===== src/rtl/mux5_arbiter_pkg.sv =====
// Shared definitions for the 5-input round-robin mux arbiter:
// requester count, mux select encodings, FSM state codes and small helpers.
package mux5_arbiter_pkg;

    // Number of requesters sharing the mux output.
    localparam int N_REQ = 5;

    // Select codes understood by the 5-to-1 mux.
    // Index 4 maps to 101; codes 100, 110 and 111 are left unassigned in the mux.
    localparam logic [2:0] SEL_H0 = 3'b000;
    localparam logic [2:0] SEL_H1 = 3'b001;
    localparam logic [2:0] SEL_H2 = 3'b010;
    localparam logic [2:0] SEL_H3 = 3'b011;
    localparam logic [2:0] SEL_H4 = 3'b101;

    // Arbiter FSM states.
    typedef enum logic {
        ST_IDLE = 1'b0,
        ST_BUSY = 1'b1
    } arb_state_e;

    // Requester index -> mux select code. Out-of-range indices fall back to
    // input 0 so an illegal code can never reach the mux.
    function automatic logic [2:0] sel_enc(input logic [2:0] idx);
        logic [2:0] code;
        case (idx)
            3'd0:    code = SEL_H0;
            3'd1:    code = SEL_H1;
            3'd2:    code = SEL_H2;
            3'd3:    code = SEL_H3;
            3'd4:    code = SEL_H4;
            default: code = SEL_H0;
        endcase
        return code;
    endfunction

    // Requester index -> one-hot grant vector (zero for out-of-range indices).
    function automatic logic [N_REQ-1:0] onehot5(input logic [2:0] idx);
        logic [N_REQ-1:0] vec;
        vec = '0;
        if (idx < 3'(N_REQ)) begin
            vec[idx] = 1'b1;
        end
        return vec;
    endfunction

endpackage


===== src/rtl/mux5_arbiter_if.sv =====
// Request/grant bundle between the datapath requesters and the mux arbiter.
//
// Handshake: req[i] is a level request, held high for as long as requester i
// wants the mux; it is not latched, so a request dropped before the arbiter
// samples it is simply never served. grant is the registered one-hot answer,
// s is the mux select that goes with it, and valid is high exactly while a
// grant is active (valid == |grant). en only gates new grants; a grant that
// is already running ends on its own (request drop or hold limit).
interface mux5_arbiter_if;
    import mux5_arbiter_pkg::*;

    logic             en;
    logic [N_REQ-1:0] req;
    logic [N_REQ-1:0] grant;
    logic [2:0]       s;
    logic             valid;

    // Requester / datapath side.
    modport master (
        output en,
        output req,
        input  grant,
        input  s,
        input  valid
    );

    // Arbiter side.
    modport slave (
        input  en,
        input  req,
        output grant,
        output s,
        output valid
    );

endinterface


===== src/rtl/mux5_arbiter_rr_pick5.sv =====
// Combinational round-robin picker: finds the first set request bit scanning
// ptr, ptr+1, ... with wrap-around modulo 5.
module rr_pick5
    import mux5_arbiter_pkg::*;
(
    input  logic [N_REQ-1:0] req,
    input  logic [2:0]       ptr,
    output logic             any,
    output logic [2:0]       idx
);

    logic [2:0] pos;

    // Scan the five positions in priority order; the first hit wins.
    always_comb begin
        any = 1'b0;
        idx = 3'd0;
        pos = 3'd0;
        for (int k = 0; k < N_REQ; k++) begin
            pos = 3'((32'(ptr) + 32'(k)) % 32'(N_REQ));
            if (!any && req[pos]) begin
                any = 1'b1;
                idx = pos;
            end
        end
    end

endmodule


===== src/rtl/mux5_arbiter.sv =====
// Round-robin arbiter for the shared 5-to-1 select mux. One requester holds
// the mux for at most MAX_HOLD cycles; every release is followed by one idle
// cycle before the next grant. The select output keeps its last code while
// idle so the mux never sees a glitch or an unassigned code.
module mux5_arbiter
    import mux5_arbiter_pkg::*;
#(
    parameter int MAX_HOLD = 4
)(
    input  logic           clk,
    input  logic           rst_n,
    mux5_arbiter_if.slave  bus,
    output arb_state_e     state_dbg
);

    arb_state_e       state, state_nxt;
    logic [2:0]       ptr, ptr_nxt;
    logic [3:0]       hold_cnt, hold_nxt;
    logic [2:0]       gidx, gidx_nxt;
    logic [N_REQ-1:0] grant_q, grant_nxt;
    logic [2:0]       s_q, s_nxt;
    logic             valid_q, valid_nxt;

    logic             pick_any;
    logic [2:0]       pick_idx;
    logic             rel_now;

    rr_pick5 u_pick (
        .req (bus.req),
        .ptr (ptr),
        .any (pick_any),
        .idx (pick_idx)
    );

    // The granted requester gives up the mux when it drops its request or
    // has used its full hold budget; both at once is still one release.
    assign rel_now = !bus.req[gidx] || (hold_cnt == 4'(MAX_HOLD));

    // State, pointer, hold counter and output registers.
    always_ff @(posedge clk or negedge rst_n) begin
        if (!rst_n) begin
            state    <= ST_IDLE;
            ptr      <= 3'd0;
            hold_cnt <= 4'd0;
            gidx     <= 3'd0;
            grant_q  <= '0;
            s_q      <= SEL_H0;
            valid_q  <= 1'b0;
        end else begin
            state    <= state_nxt;
            ptr      <= ptr_nxt;
            hold_cnt <= hold_nxt;
            gidx     <= gidx_nxt;
            grant_q  <= grant_nxt;
            s_q      <= s_nxt;
            valid_q  <= valid_nxt;
        end
    end

    // Next-state and next-output decision for the IDLE/BUSY FSM.
    always_comb begin
        state_nxt = state;
        ptr_nxt   = ptr;
        hold_nxt  = hold_cnt;
        gidx_nxt  = gidx;
        grant_nxt = grant_q;
        s_nxt     = s_q;
        valid_nxt = valid_q;
        case (state)
            ST_IDLE: begin
                // New grants only when enabled; otherwise outputs hold.
                if (bus.en && pick_any) begin
                    state_nxt = ST_BUSY;
                    gidx_nxt  = pick_idx;
                    grant_nxt = onehot5(pick_idx);
                    s_nxt     = sel_enc(pick_idx);
                    valid_nxt = 1'b1;
                    hold_nxt  = 4'd1;
                end
            end
            ST_BUSY: begin
                // en is deliberately ignored here: a running grant ends normally.
                if (rel_now) begin
                    state_nxt = ST_IDLE;
                    grant_nxt = '0;
                    valid_nxt = 1'b0;
                    hold_nxt  = 4'd0;
                    ptr_nxt   = (gidx == 3'd4) ? 3'd0 : gidx + 3'd1;
                    // s_nxt keeps the released requester's code.
                end else begin
                    hold_nxt = hold_cnt + 4'd1;
                end
            end
            default: begin
                state_nxt = ST_IDLE;
            end
        endcase
    end

    assign bus.grant = grant_q;
    assign bus.s     = s_q;
    assign bus.valid = valid_q;
    assign state_dbg = state;

endmodule


===== src/flat_wrapper.sv =====
// flat-port wrapper written by rule: the top's interface ports become plain ports
module mux5_arbiter_flat import mux5_arbiter_pkg::*;
#(
    parameter int MAX_HOLD = 4
)
  (clk, rst_n, state_dbg, bus_en, bus_req, bus_grant, bus_s, bus_valid);
  mux5_arbiter_if bus_i ();
  input  logic clk;
  input  logic rst_n;
  output arb_state_e state_dbg;
  input wire logic [$bits(bus_i.en)-1:0] bus_en;
  input wire logic [$bits(bus_i.req)-1:0] bus_req;
  output wire logic [$bits(bus_i.grant)-1:0] bus_grant;
  output wire logic [$bits(bus_i.s)-1:0] bus_s;
  output wire logic [$bits(bus_i.valid)-1:0] bus_valid;
  assign bus_i.en = bus_en;
  assign bus_i.req = bus_req;
  assign bus_grant = bus_i.grant;
  assign bus_s = bus_i.s;
  assign bus_valid = bus_i.valid;
  mux5_arbiter #(.MAX_HOLD(MAX_HOLD)) u_core (.clk(clk), .rst_n(rst_n), .bus(bus_i), .state_dbg(state_dbg));
endmodule

===== config.mk =====
export PLATFORM = ihp-sg13g2
export DESIGN_NAME = mux5_arbiter_flat
export DESIGN_NICKNAME = d
export VERILOG_FILES = /design/src/rtl/mux5_arbiter_pkg.sv /design/src/rtl/mux5_arbiter_if.sv /design/src/rtl/mux5_arbiter_rr_pick5.sv /design/src/rtl/mux5_arbiter.sv /design/src/flat_wrapper.sv
export SDC_FILE = /design/constraint.sdc
export NUM_CORES = 1
export LEC_CHECK = 0
export BUFFER_PORTS_ARGS = -buffer_cell sg13g2_buf_2
export CORE_MARGIN = 24
export CORE_UTILIZATION = 60
export DETAILED_ROUTE_END_ITERATION = 12
export MAX_ROUTING_LAYER = Metal4
export PLACE_DENSITY = 0.91
export SYNTH_ARGS = -nofsm -noshare
export SYNTH_HDL_FRONTEND = slang
export SYNTH_SLANG_ARGS = --single-unit

===== constraint.sdc =====
create_clock -name clk -period 4.25 [get_ports clk]
set_clock_uncertainty 0.05 [all_clocks]
set_input_delay 0.6375 -clock clk [delete_from_list [all_inputs] [get_ports clk]]
set_output_delay 0.6375 -clock clk [all_outputs]
set_load 0.005 [all_outputs]

# [After elaboration in Yosys (flattened, before gate mapping)]
# Cells that the tools add are included.
[totals] ff_bits=20 output_inout_bits=10 wordCells=90
[classes] n_div=5 n_reduce_logical=15 n_eq_ne=8 bitwise_logic=1 n_lt_le_gt_ge=9 add_sub_neg=6 mux=39
[op_table] cell="modulo 32 x 3 -> 32 bit, second input constant" n=4
[op_table] cell="modulo 3 x 3 -> 32 bit, second input constant" n=1
[op_table] cell="< comparator 3 x 4 -> 1 bit, second input constant" n=7
[op_table] cell="binary-select mux 1 bit (select 3 bit)" n=6
[op_table] cell="two-way mux 3 bit" n=6
[op_table] cell="two-way mux 1 bit" n=16
[op_table] cell="two-way mux 5 bit" n=3
[op_table] cell="case mux 3 bit (4 select lines)" n=1
[op_table] cell="case mux 5 bit (2 select lines)" n=1
[op_table] cell="adder 3 x 2 -> 4 bit, second input constant" n=2
[op_table] cell="two-way mux 4 bit" n=2
[op_table] cell="case mux 4 bit (2 select lines)" n=1
[op_table] cell="equality test 3 x 2 -> 1 bit, second input constant" n=2
[op_table] cell="equality test 3 bit, second input constant" n=2
[op_table] cell="logical AND 1 bit" n=6
[op_table] cell="AND reduction 2 bit" n=3
[op_table] cell="zero test 1 bit" n=5
[op_table] cell="adder 3 x 1 -> 4 bit, second input constant" n=1
[op_table] cell="adder 3 x 3 -> 4 bit, second input constant" n=1
[op_table] cell="adder 4 x 1 -> 4 bit, second input constant" n=1
[op_table] cell="equality test 4 x 3 -> 1 bit, second input constant" n=1
[op_table] cell="case mux 1 bit (2 select lines)" n=2
[op_table] cell="adder 3 x 1 -> 3 bit, second input constant" n=1
[op_table] cell="demux 1 bit (select 3 bit)" n=1
[op_table] cell="other kinds (7)" n=7

# [Depth between registers and ports, before layout]
# Gate-level depths: netlist (run 1).
[depth] depth_word=23 ltp_mapped=10

# [By module]
# Synthesis (run 1) repeated with hierarchy kept, for this count alone.
[hier_totals] hier_cells=210 area_unflattened_um2=2922.5
[by_module_without_submodules] mod="mux5_arbiter" area_each_um2=1738.2 n_inst=1 seq_area_each_um2=979.8 cells_per_inst=92
[by_module_without_submodules] mod="rr_pick5" area_each_um2=1184.3 n_inst=1 seq_area_each_um2=0.0 cells_per_inst=118

# [Worst setup path before layout (run 1)]
# OpenSTA, ideal clock, no wires.
[synth_timing] path_kind="input-to-reg" startpoint="input bus_req[2]" endpoint="register u_core.grant_q[0] (netlist: u_core.bus.grant[0])" cell_stages=9 setup_time_ns=0.129 required_ns=4.071 arrival_time_ns=1.591 setup_slack_ns=2.479 n_path_buf=2 cell_sequence="buf_8 -> mux2_1 -> a22oi_1 -> o21ai_1 -> nor4_2 -> a21o_1 -> buf_8 -> nand3b_1 -> o21ai_1"
[synth_between] elab_chain_cells=22 word_cells_on_any_way=45 cone_classes="3 x order compare; 2 x eq/ne; 27 x mux; 13 x reduce/logical"
[synth_lines] item="start: declaration" line="flat_wrapper.sv:12" source="input wire logic [$bits(bus_i.req)-1:0] bus_req;"
[synth_lines] item="binary-select mux 1 bit (select 3 bit)" line="mux5_arbiter_rr_pick5.sv:21" source="if (!any && req[pos]) begin"
[synth_lines] item="two-way mux 1 bit (not written as such)" line="mux5_arbiter_rr_pick5.sv:21"
[synth_lines] item="two-way mux 1 bit" line="mux5_arbiter_rr_pick5.sv:21"
[synth_lines] item="zero test 1 bit" line="mux5_arbiter_rr_pick5.sv:21"
[synth_lines] item="logical AND 1 bit" line="mux5_arbiter_rr_pick5.sv:21"
[synth_lines] item="two-way mux 1 bit" line="mux5_arbiter_rr_pick5.sv:21"
[synth_lines] item="zero test 1 bit" line="mux5_arbiter_rr_pick5.sv:21"
[synth_lines] item="logical AND 1 bit" line="mux5_arbiter_rr_pick5.sv:21"
[synth_lines] item="[6 not listed]"
[synth_lines] item="two-way mux 3 bit" line="mux5_arbiter_rr_pick5.sv:21"
[synth_lines] item="< comparator 3 x 4 -> 1 bit (not written as such) or >= comparator 3 x 1 -> 1 bit (tied branches)" line="mux5_arbiter_pkg.sv:42" source="vec[idx] = 1'b1;"
[synth_lines] item="logical AND 1 bit (not written as such)" line="mux5_arbiter_pkg.sv:42"
[synth_lines] item="two-way mux 1 bit (not written as such)" line="mux5_arbiter_pkg.sv:42"
[synth_lines] item="demux 1 bit (select 3 bit)" line="mux5_arbiter_pkg.sv:42"
[synth_lines] item="two-way mux 5 bit" line="mux5_arbiter_pkg.sv:41" source="if (idx < 3'(N_REQ)) begin"
[synth_lines] item="two-way mux 5 bit" line="mux5_arbiter.sv:72" source="if (bus.en && pick_any) begin"
[synth_lines] item="case mux 5 bit (2 select lines)" line="mux5_arbiter.sv:69" source="case (state)"
[synth_lines] item="end signal: assignment" line="mux5_arbiter.sv:54" source="grant_q <= grant_nxt;"
[synth_lines] item="end: declaration" line="mux5_arbiter.sv:20" source="logic [N_REQ-1:0] grant_q, grant_nxt;"
# Several ways; a longest one is shown, not always the timed one. The select of a mux whose other input is x is not followed.
# A chain may end at the register's enable or synchronous reset.

# [Worst setup path after layout (run 1)]
[layout_timing] startpoint="input bus_req[2]" endpoint="register u_core.grant_q[2] (netlist: u_core.bus.grant[2])"
# Same word-level chain as after synthesis.

==> flow_summary.toml, run 1 <==
[detailed_routing]
vias = 1604
wl_per_cell_microns = 23.9
drt_iter0_markers = 172
drc_errors = 0
final_antenna_net_count = 0
first_pass_iters = 4
wl_microns = 5720
vias_per_cell = 6.71

[setup_path]
r2r-start = "u_core.ptr[2]$_DFFE_PN0P_"
worst-endpoint-required_ps = 4250
max_stage_delay_ps = 260
cp-end-kind = "flip-flop"
crit_slowest_cell = "nor4_2"
crit_chain = "buf_2 -> buf_1 -> mux2_1 -> a22oi_1 -> a22oi_1 -> nor4_2 -> a21o_1 -> buf_1 -> nand3b_1 -> o21ai_1"
reg2reg_depth = 10
critPathLaunchType = "input port"
path_class = "input port to flip-flop"
cp_top_family = "compound AO/OA/AOI/OAI gates"
r2r_end = "u_core.bus.grant[2]$_DFFE_PN0P_"
reg2reg_slack_ps = 2320
path_max_fanout = 7
cp.buffers_inverters = 3
cp.arrival_ps = 2090
crit_cells = 10

[yosys]
synth.area.top_cells = "dfrbpq_1, o21ai_1, a21o_1, nor2_1, nand2_1"
synth_area_sq_um = 2860
ys_seq_area_share_pct = 30.9
synth_top_area_share_pct = 30.9
synth.largest_area_cell = "dfrbpq_1"
synthTopCellsByCount = "o21ai_1, nor2_1, dfrbpq_1, nand2_1, a21o_1"
yosysMostFrequentCell = "o21ai_1"
synth_cells = 210
synth_area_per_cell_sq_um = 13.6
synth_seq_cells = 18
ys_types = 31
ys_warn_count = 1
synthFlopType = "dfrbpq_1"
synth_nets = 218

[run]
maxCapViolCount = 0

[cells_and_area]
final_nets = 247
diodes = 0
areaGrowthSynthToFinish_pct = 6.22
final_layout_size_suffix_gt1_share_pct = 12.1
fillers = 239
final_cells = 239

[floorplan]
start_util_pct = 64.8
tap_cells = 0
rows = 17
io_pins = 18
dieHeight_microns = 117
die_area_sq_um = 13700
die_w_microns = 117
core_sq_um = 4410

[cts]
insertion_delay_ps = 180
h-tree-depth = 2
cts_tree = "done"
clkTransAtPathRegs_ps = 60
clock_sinks = 18
post_cts_resized = 0
postCtsSetupRepairBufs = 0
root_buffer = "buf_2"
hold_buffers = 0
cts_max_path_buffers = 2
cts_made_buffers = 5

[pwr]
p_leak_uw = 0.0992
irDropWorstVdd_uv = 4100
power_density_nw_per_um2 = 306
power.total_uw = 930

[sta]
worst_pin_slew_ps = 245
max_freq_mhz = 479
fin_setup_tns_ps = 0
maxSlewViolCount = 0
relSlewSlack_pct = 90.2
rsz0062_at_grt = "false"
drv_fanout = 0
setup_violations = 0
fin_crit_ps = 2090
fin_crit_sh_pct = 49.1
finalHoldViolCount = 0
worst_slack_ps = 2160

[hold_path]
hp-class = "flip-flop to flip-flop"
hold_depth = 2
hold_path_end = "u_core.bus.grant[1]$_DFFE_PN0P_"
min_from = "u_core.bus.grant[1]$_DFFE_PN0P_"

[global_route]
grt_use_total_pct = 8.10
antenna_found_initial = 0
grt_pass1_wl_microns = 9400
grt_max_degree = 9
grt_pass1_vias = 1581
grt_overflow_total = 0

[placement]
pre_cts_slack_ps = 2000
portBuffers = 17
hpwl_microns = 4610
gp_congestion = 0.591
dp_cells = 232

[run_status]
status = "completed"
==> worst max path at each step <==
stage,endpoint,startpoint
floorplan,u_core.bus.grant[0]$_DFFE_PN0P_,bus_req[2]
CTS,u_core.bus.grant[2]$_DFFE_PN0P_,bus_req[2]
detailed placement,u_core.bus.grant[2]$_DFFE_PN0P_,bus_req[2]
finish,u_core.bus.grant[2]$_DFFE_PN0P_,bus_req[2]
global placement,u_core.bus.grant[2]$_DFFE_PN0P_,bus_req[2]
global route,u_core.bus.grant[3]$_DFFE_PN0P_,bus_req[2]
==> metal layers <==
metal   up-vias  track usage, %  wire, microns
Metal1      808               -              -
Metal2      717            15.1           2930
Metal3       79            8.88           2490
Metal4        0          0.0338            307
Metal5        -               -              0
==> placed cells by master (no fill, tap or decap) <==
cell,n
nor3_1,3
mux4_1,1
dfrbpq_1,18
nand3b_1,5
mux2_1,7
buf_2,22
nand2b_2,1
nand3_1,2
or2_1,1
a21oi_1,13
inv_1,14
xor2_1,2
a21o_1,16
and2_1,10
buf_1,18
o21ai_1,24
a22oi_1,10
nor2b_2,2
nand2b_1,10
xnor2_1,2
nor4_1,2
nand2_1,18
nor4_2,2
or4_1,2
a21oi_2,2
a221oi_1,5
nand4_1,1
nor2b_1,6
nor2_1,20
==> layout make-up <==
class                           instances  area, sq um  share of cell area [%]
Clock buffer                            5         45.4                    1.49
Clock inverter                          2         10.9                   0.359
Inverter                               12         65.3                    2.15
Multi-Input combinational cell        167         1750                    57.6
Sequential cell                        18          882                    29.0
Timing Repair Buffer                   35          285                    9.38
==> sequential cells by signal (all words and copies together), names as in the netlist <==
name / flops
u_core.bus.valid: 1
u_core.hold_cnt: 4
u_core.state_dbg: 1
u_core.bus.grant: 5
u_core.gidx: 1
u_core.bus.s: 3
u_core.ptr: 3
==> cells by family (layout without fill, tap and decap cells) <==
logic type | after synthesis | in the layout | synth area share (%)
flip-flops | 18 | 18 | 30.9
multiplexers | 8 | 8 | 5.78
XOR/XNOR | 4 | 4 | 2.03
AO/OA/AOI/OAI | 70 | 70 | 26.2
buffers and inverters | 25 | 54 | 8.00
AND/OR/NAND/NOR | 85 | 85 | 27.1
==> through the flow <==
| stage | area, sq um | utilization [%] | hold WS (ps) |
|---|---|---|---|
| global route | 3040 | 68.8 | 274 |
| CTS | 3040 | 68.8 | 259 |
| floorplan | 2860 | - | 232 |
| finish | 3040 | 68.8 | 256 |
| detailed placement | 2980 | 67.5 | 243 |
| global placement | 2980 | 67.5 | 240 |
==> worst register-to-register path: stages, from the launching register on <==
cell and delay (ps):
dfrbpq_1 230, buf_1 160, nor2b_2 130, buf_1 140, a22oi_1 230, o21ai_1 140, nor4_2 210, a21o_1 230
buf_1 150, nand3b_1 100, o21ai_1 50
==> power by group <==
group	internal (uW)	switching, uW	total [uW]
clock	24.9	38.7	63.7
combinational	220	282	502
sequential	318	46.6	365
total	563	367	930
(Power assumes the default switching activity.)
==> run 2: changes to the inputs <==
- CORE_UTILIZATION: 60 -> 54
- PLACE_DENSITY: 0.91 -> 0.87
- clock period: 4.25 -> 1.8 ns (I/O delays scaled with it)
==> run 2 against run 1 <==
Cell area increased by 4.8%. Clock power increased to 3.0 times the previous value. Routed wire length increased by 3.3%. Clock-buffer cell count unchanged. Critical path type is now flip-flop to flip-flop.
==> flow_summary.toml, run 2 (same netlist as run 1, synthesis figures left out) <==
[run_status]
status = "completed"

[sta]
maxSlewViolCount = 0
worst_pin_slew_ps = 268
relSlewSlack_pct = 89.3
fin_crit_ps = 1680
setup_violations = 0
rsz0062_at_grt = "false"
finalHoldViolCount = 0
drv_fanout = 0
worst_slack_ps = 117
fin_crit_sh_pct = 93.5
fin_setup_tns_ps = 0
max_freq_mhz = 594

[pwr]
p_sw_uw = 887
combPwrFrac_pct = 54.9
irDropWorstVdd_uv = 8680
power.total_uw = 2340
p_leak_uw = 0.127
p_clk_share_pct = 8.2
p_int_uw = 1450
sw_frac_of_total_pct = 37.9
power_density_nw_per_um2 = 735
pwr-share-seq_pct = 36.9

[placement]
pre_cts_slack_ps = 81.3
hpwl_microns = 4720
dp_cells = 240
portBuffers = 17
gp_congestion = 0.674

[run]
maxCapViolCount = 0

[cts]
insertion_delay_ps = 180
cts_max_path_buffers = 2
cts_made_buffers = 5
cts_tree = "done"
root_buffer = "buf_4"
hold_buffers = 0
clock_sinks = 18
h-tree-depth = 2
clkTransAtPathRegs_ps = 40

[floorplan]
io_pins = 18
die_w_microns = 121
rows = 18
die_area_sq_um = 14600
start_util_pct = 57.9
dieHeight_microns = 121
tap_cells = 0
core_sq_um = 4930

[global_route]
grt_pass1_wl_microns = 9690
grt_use_total_pct = 8.15
antenna_found_initial = 0
grt_overflow_total = 0
grt_pass1_vias = 1589
grt_max_degree = 9

[detailed_routing]
drt_iter0_markers = 254
vias_per_cell = 6.67
wl_microns = 5910
wl_metal3_microns = 2550
dr_wl_metal4_microns = 430
drt-metal2-wl_microns = 2940
drc_errors = 0
vias = 1667
first_pass_iters = 4
final_antenna_net_count = 0
wl_per_cell_microns = 23.6

[cells_and_area]
final_cells = 250
final_nets = 258
diodes = 0
largest_reg_flops = 5
final_layout_size_suffix_gt1_share_pct = 13.6
areaGrowthSynthToFinish_pct = 11.3
final_cell_mix = "o21ai_1, buf_1, nor2_1, buf_2"

[setup_path]
cp-end-kind = "flip-flop"
path_common_cell = "buf_2"
path_max_fanout = 8
cp.arrival_ps = 1700
path_class = "flip-flop to flip-flop"
crit_slowest_cell = "dfrbpq_1"
cp_top_family = "buffers and inverters"
cp.buffers_inverters = 4
max_stage_delay_ps = 270
worst-endpoint-required_ps = 1810
crit_chain = "buf_8 -> mux2_1 -> inv_1 -> a221oi_1 -> buf_2 -> nor4_2 -> buf_2 -> nand2_1 -> a21oi_2 -> a21o_1"
critPathLaunchType = "flip-flop"

[hold_path]
hp-class = "flip-flop to flip-flop"
==> run 2: cell types whose count changed in the layout (fill, tap and decap cells not counted), sizes merged <==
cell  before  now
buf       40   51
==> run 2: worst paths after layout <==
check / startpoint / end / slack, ps / cells past startpoint
worst max register to register: u_core.ptr[1]$_DFFE_PN0P_ / u_core.hold_cnt[3]$_DFFE_PN0P_ / 120 / 10
min in group asynchronous: rst_n / u_core.bus.grant[4]$_DFFE_PN0P_ / 270 / 1
worst min-delay path: u_core.bus.grant[2]$_DFFE_PN0P_ / u_core.bus.grant[2]$_DFFE_PN0P_ / 250 / 2
worst max-delay path: u_core.ptr[1]$_DFFE_PN0P_ / u_core.hold_cnt[3]$_DFFE_PN0P_ / 120 / 10
worst min register to register: u_core.bus.grant[2]$_DFFE_PN0P_ / u_core.bus.grant[2]$_DFFE_PN0P_ / 250 / 2
max in group asynchronous: rst_n / u_core.ptr[0]$_DFFE_PN0P_ / 1180 / 2
==> run 2: worst register-to-register path: cells and delay by family, from the launching register on <==
kind                   cells  stage delay, ps
multiplexers               1             210
buffers and inverters      4             430
AND/OR/NAND/NOR            2             250
flip-flops                 1             270
AO/OA/AOI/OAI              3             340
==> run 2: per-layer routing <==
layer	share of wire, %	vias up	global-route usage [%]
Metal1	-	832	-
Metal2	50	746	15.5
Metal3	43	89	8.70
Metal4	7.3	0	0.0979
Metal5	0	-	-
==> run 2: stage by stage <==
step | hold slack (ps) | instance area (sq um) | util [%]
CTS | 254 | 3150 | 63.9
detailed placement | 243 | 3070 | 62.3
global route | 264 | 3180 | 64.5
global placement | 234 | 3070 | 62.3
floorplan | 232 | 2860 | -
finish | 254 | 3180 | 64.5
==> run 2: cell type report <==
type                       count  area [sq um]
clock buffer                   5          72.6
clock inverter                 2          10.9
fill                         258          1750
inverter                      12          65.3
multi-input combinational    167          1750
sequential                    18           882
timing repair buffer          46           403
==> run 2: power groups by stage <==
stage                     Clock, uW  Sequential [uW]  Combinational [uW]
after global routing            210              879                1410
after floorplan                   0              838                 930
final                           192              862                1280
after CTS                       197              862                1240
after global placement            0              864                1200
after detailed placement          0              864                1240
==> run 2: repair_timing <==
item                       CTS  global route
setup endpoints to repair    0            12
resized for setup            0             2
setup buffers                0             3
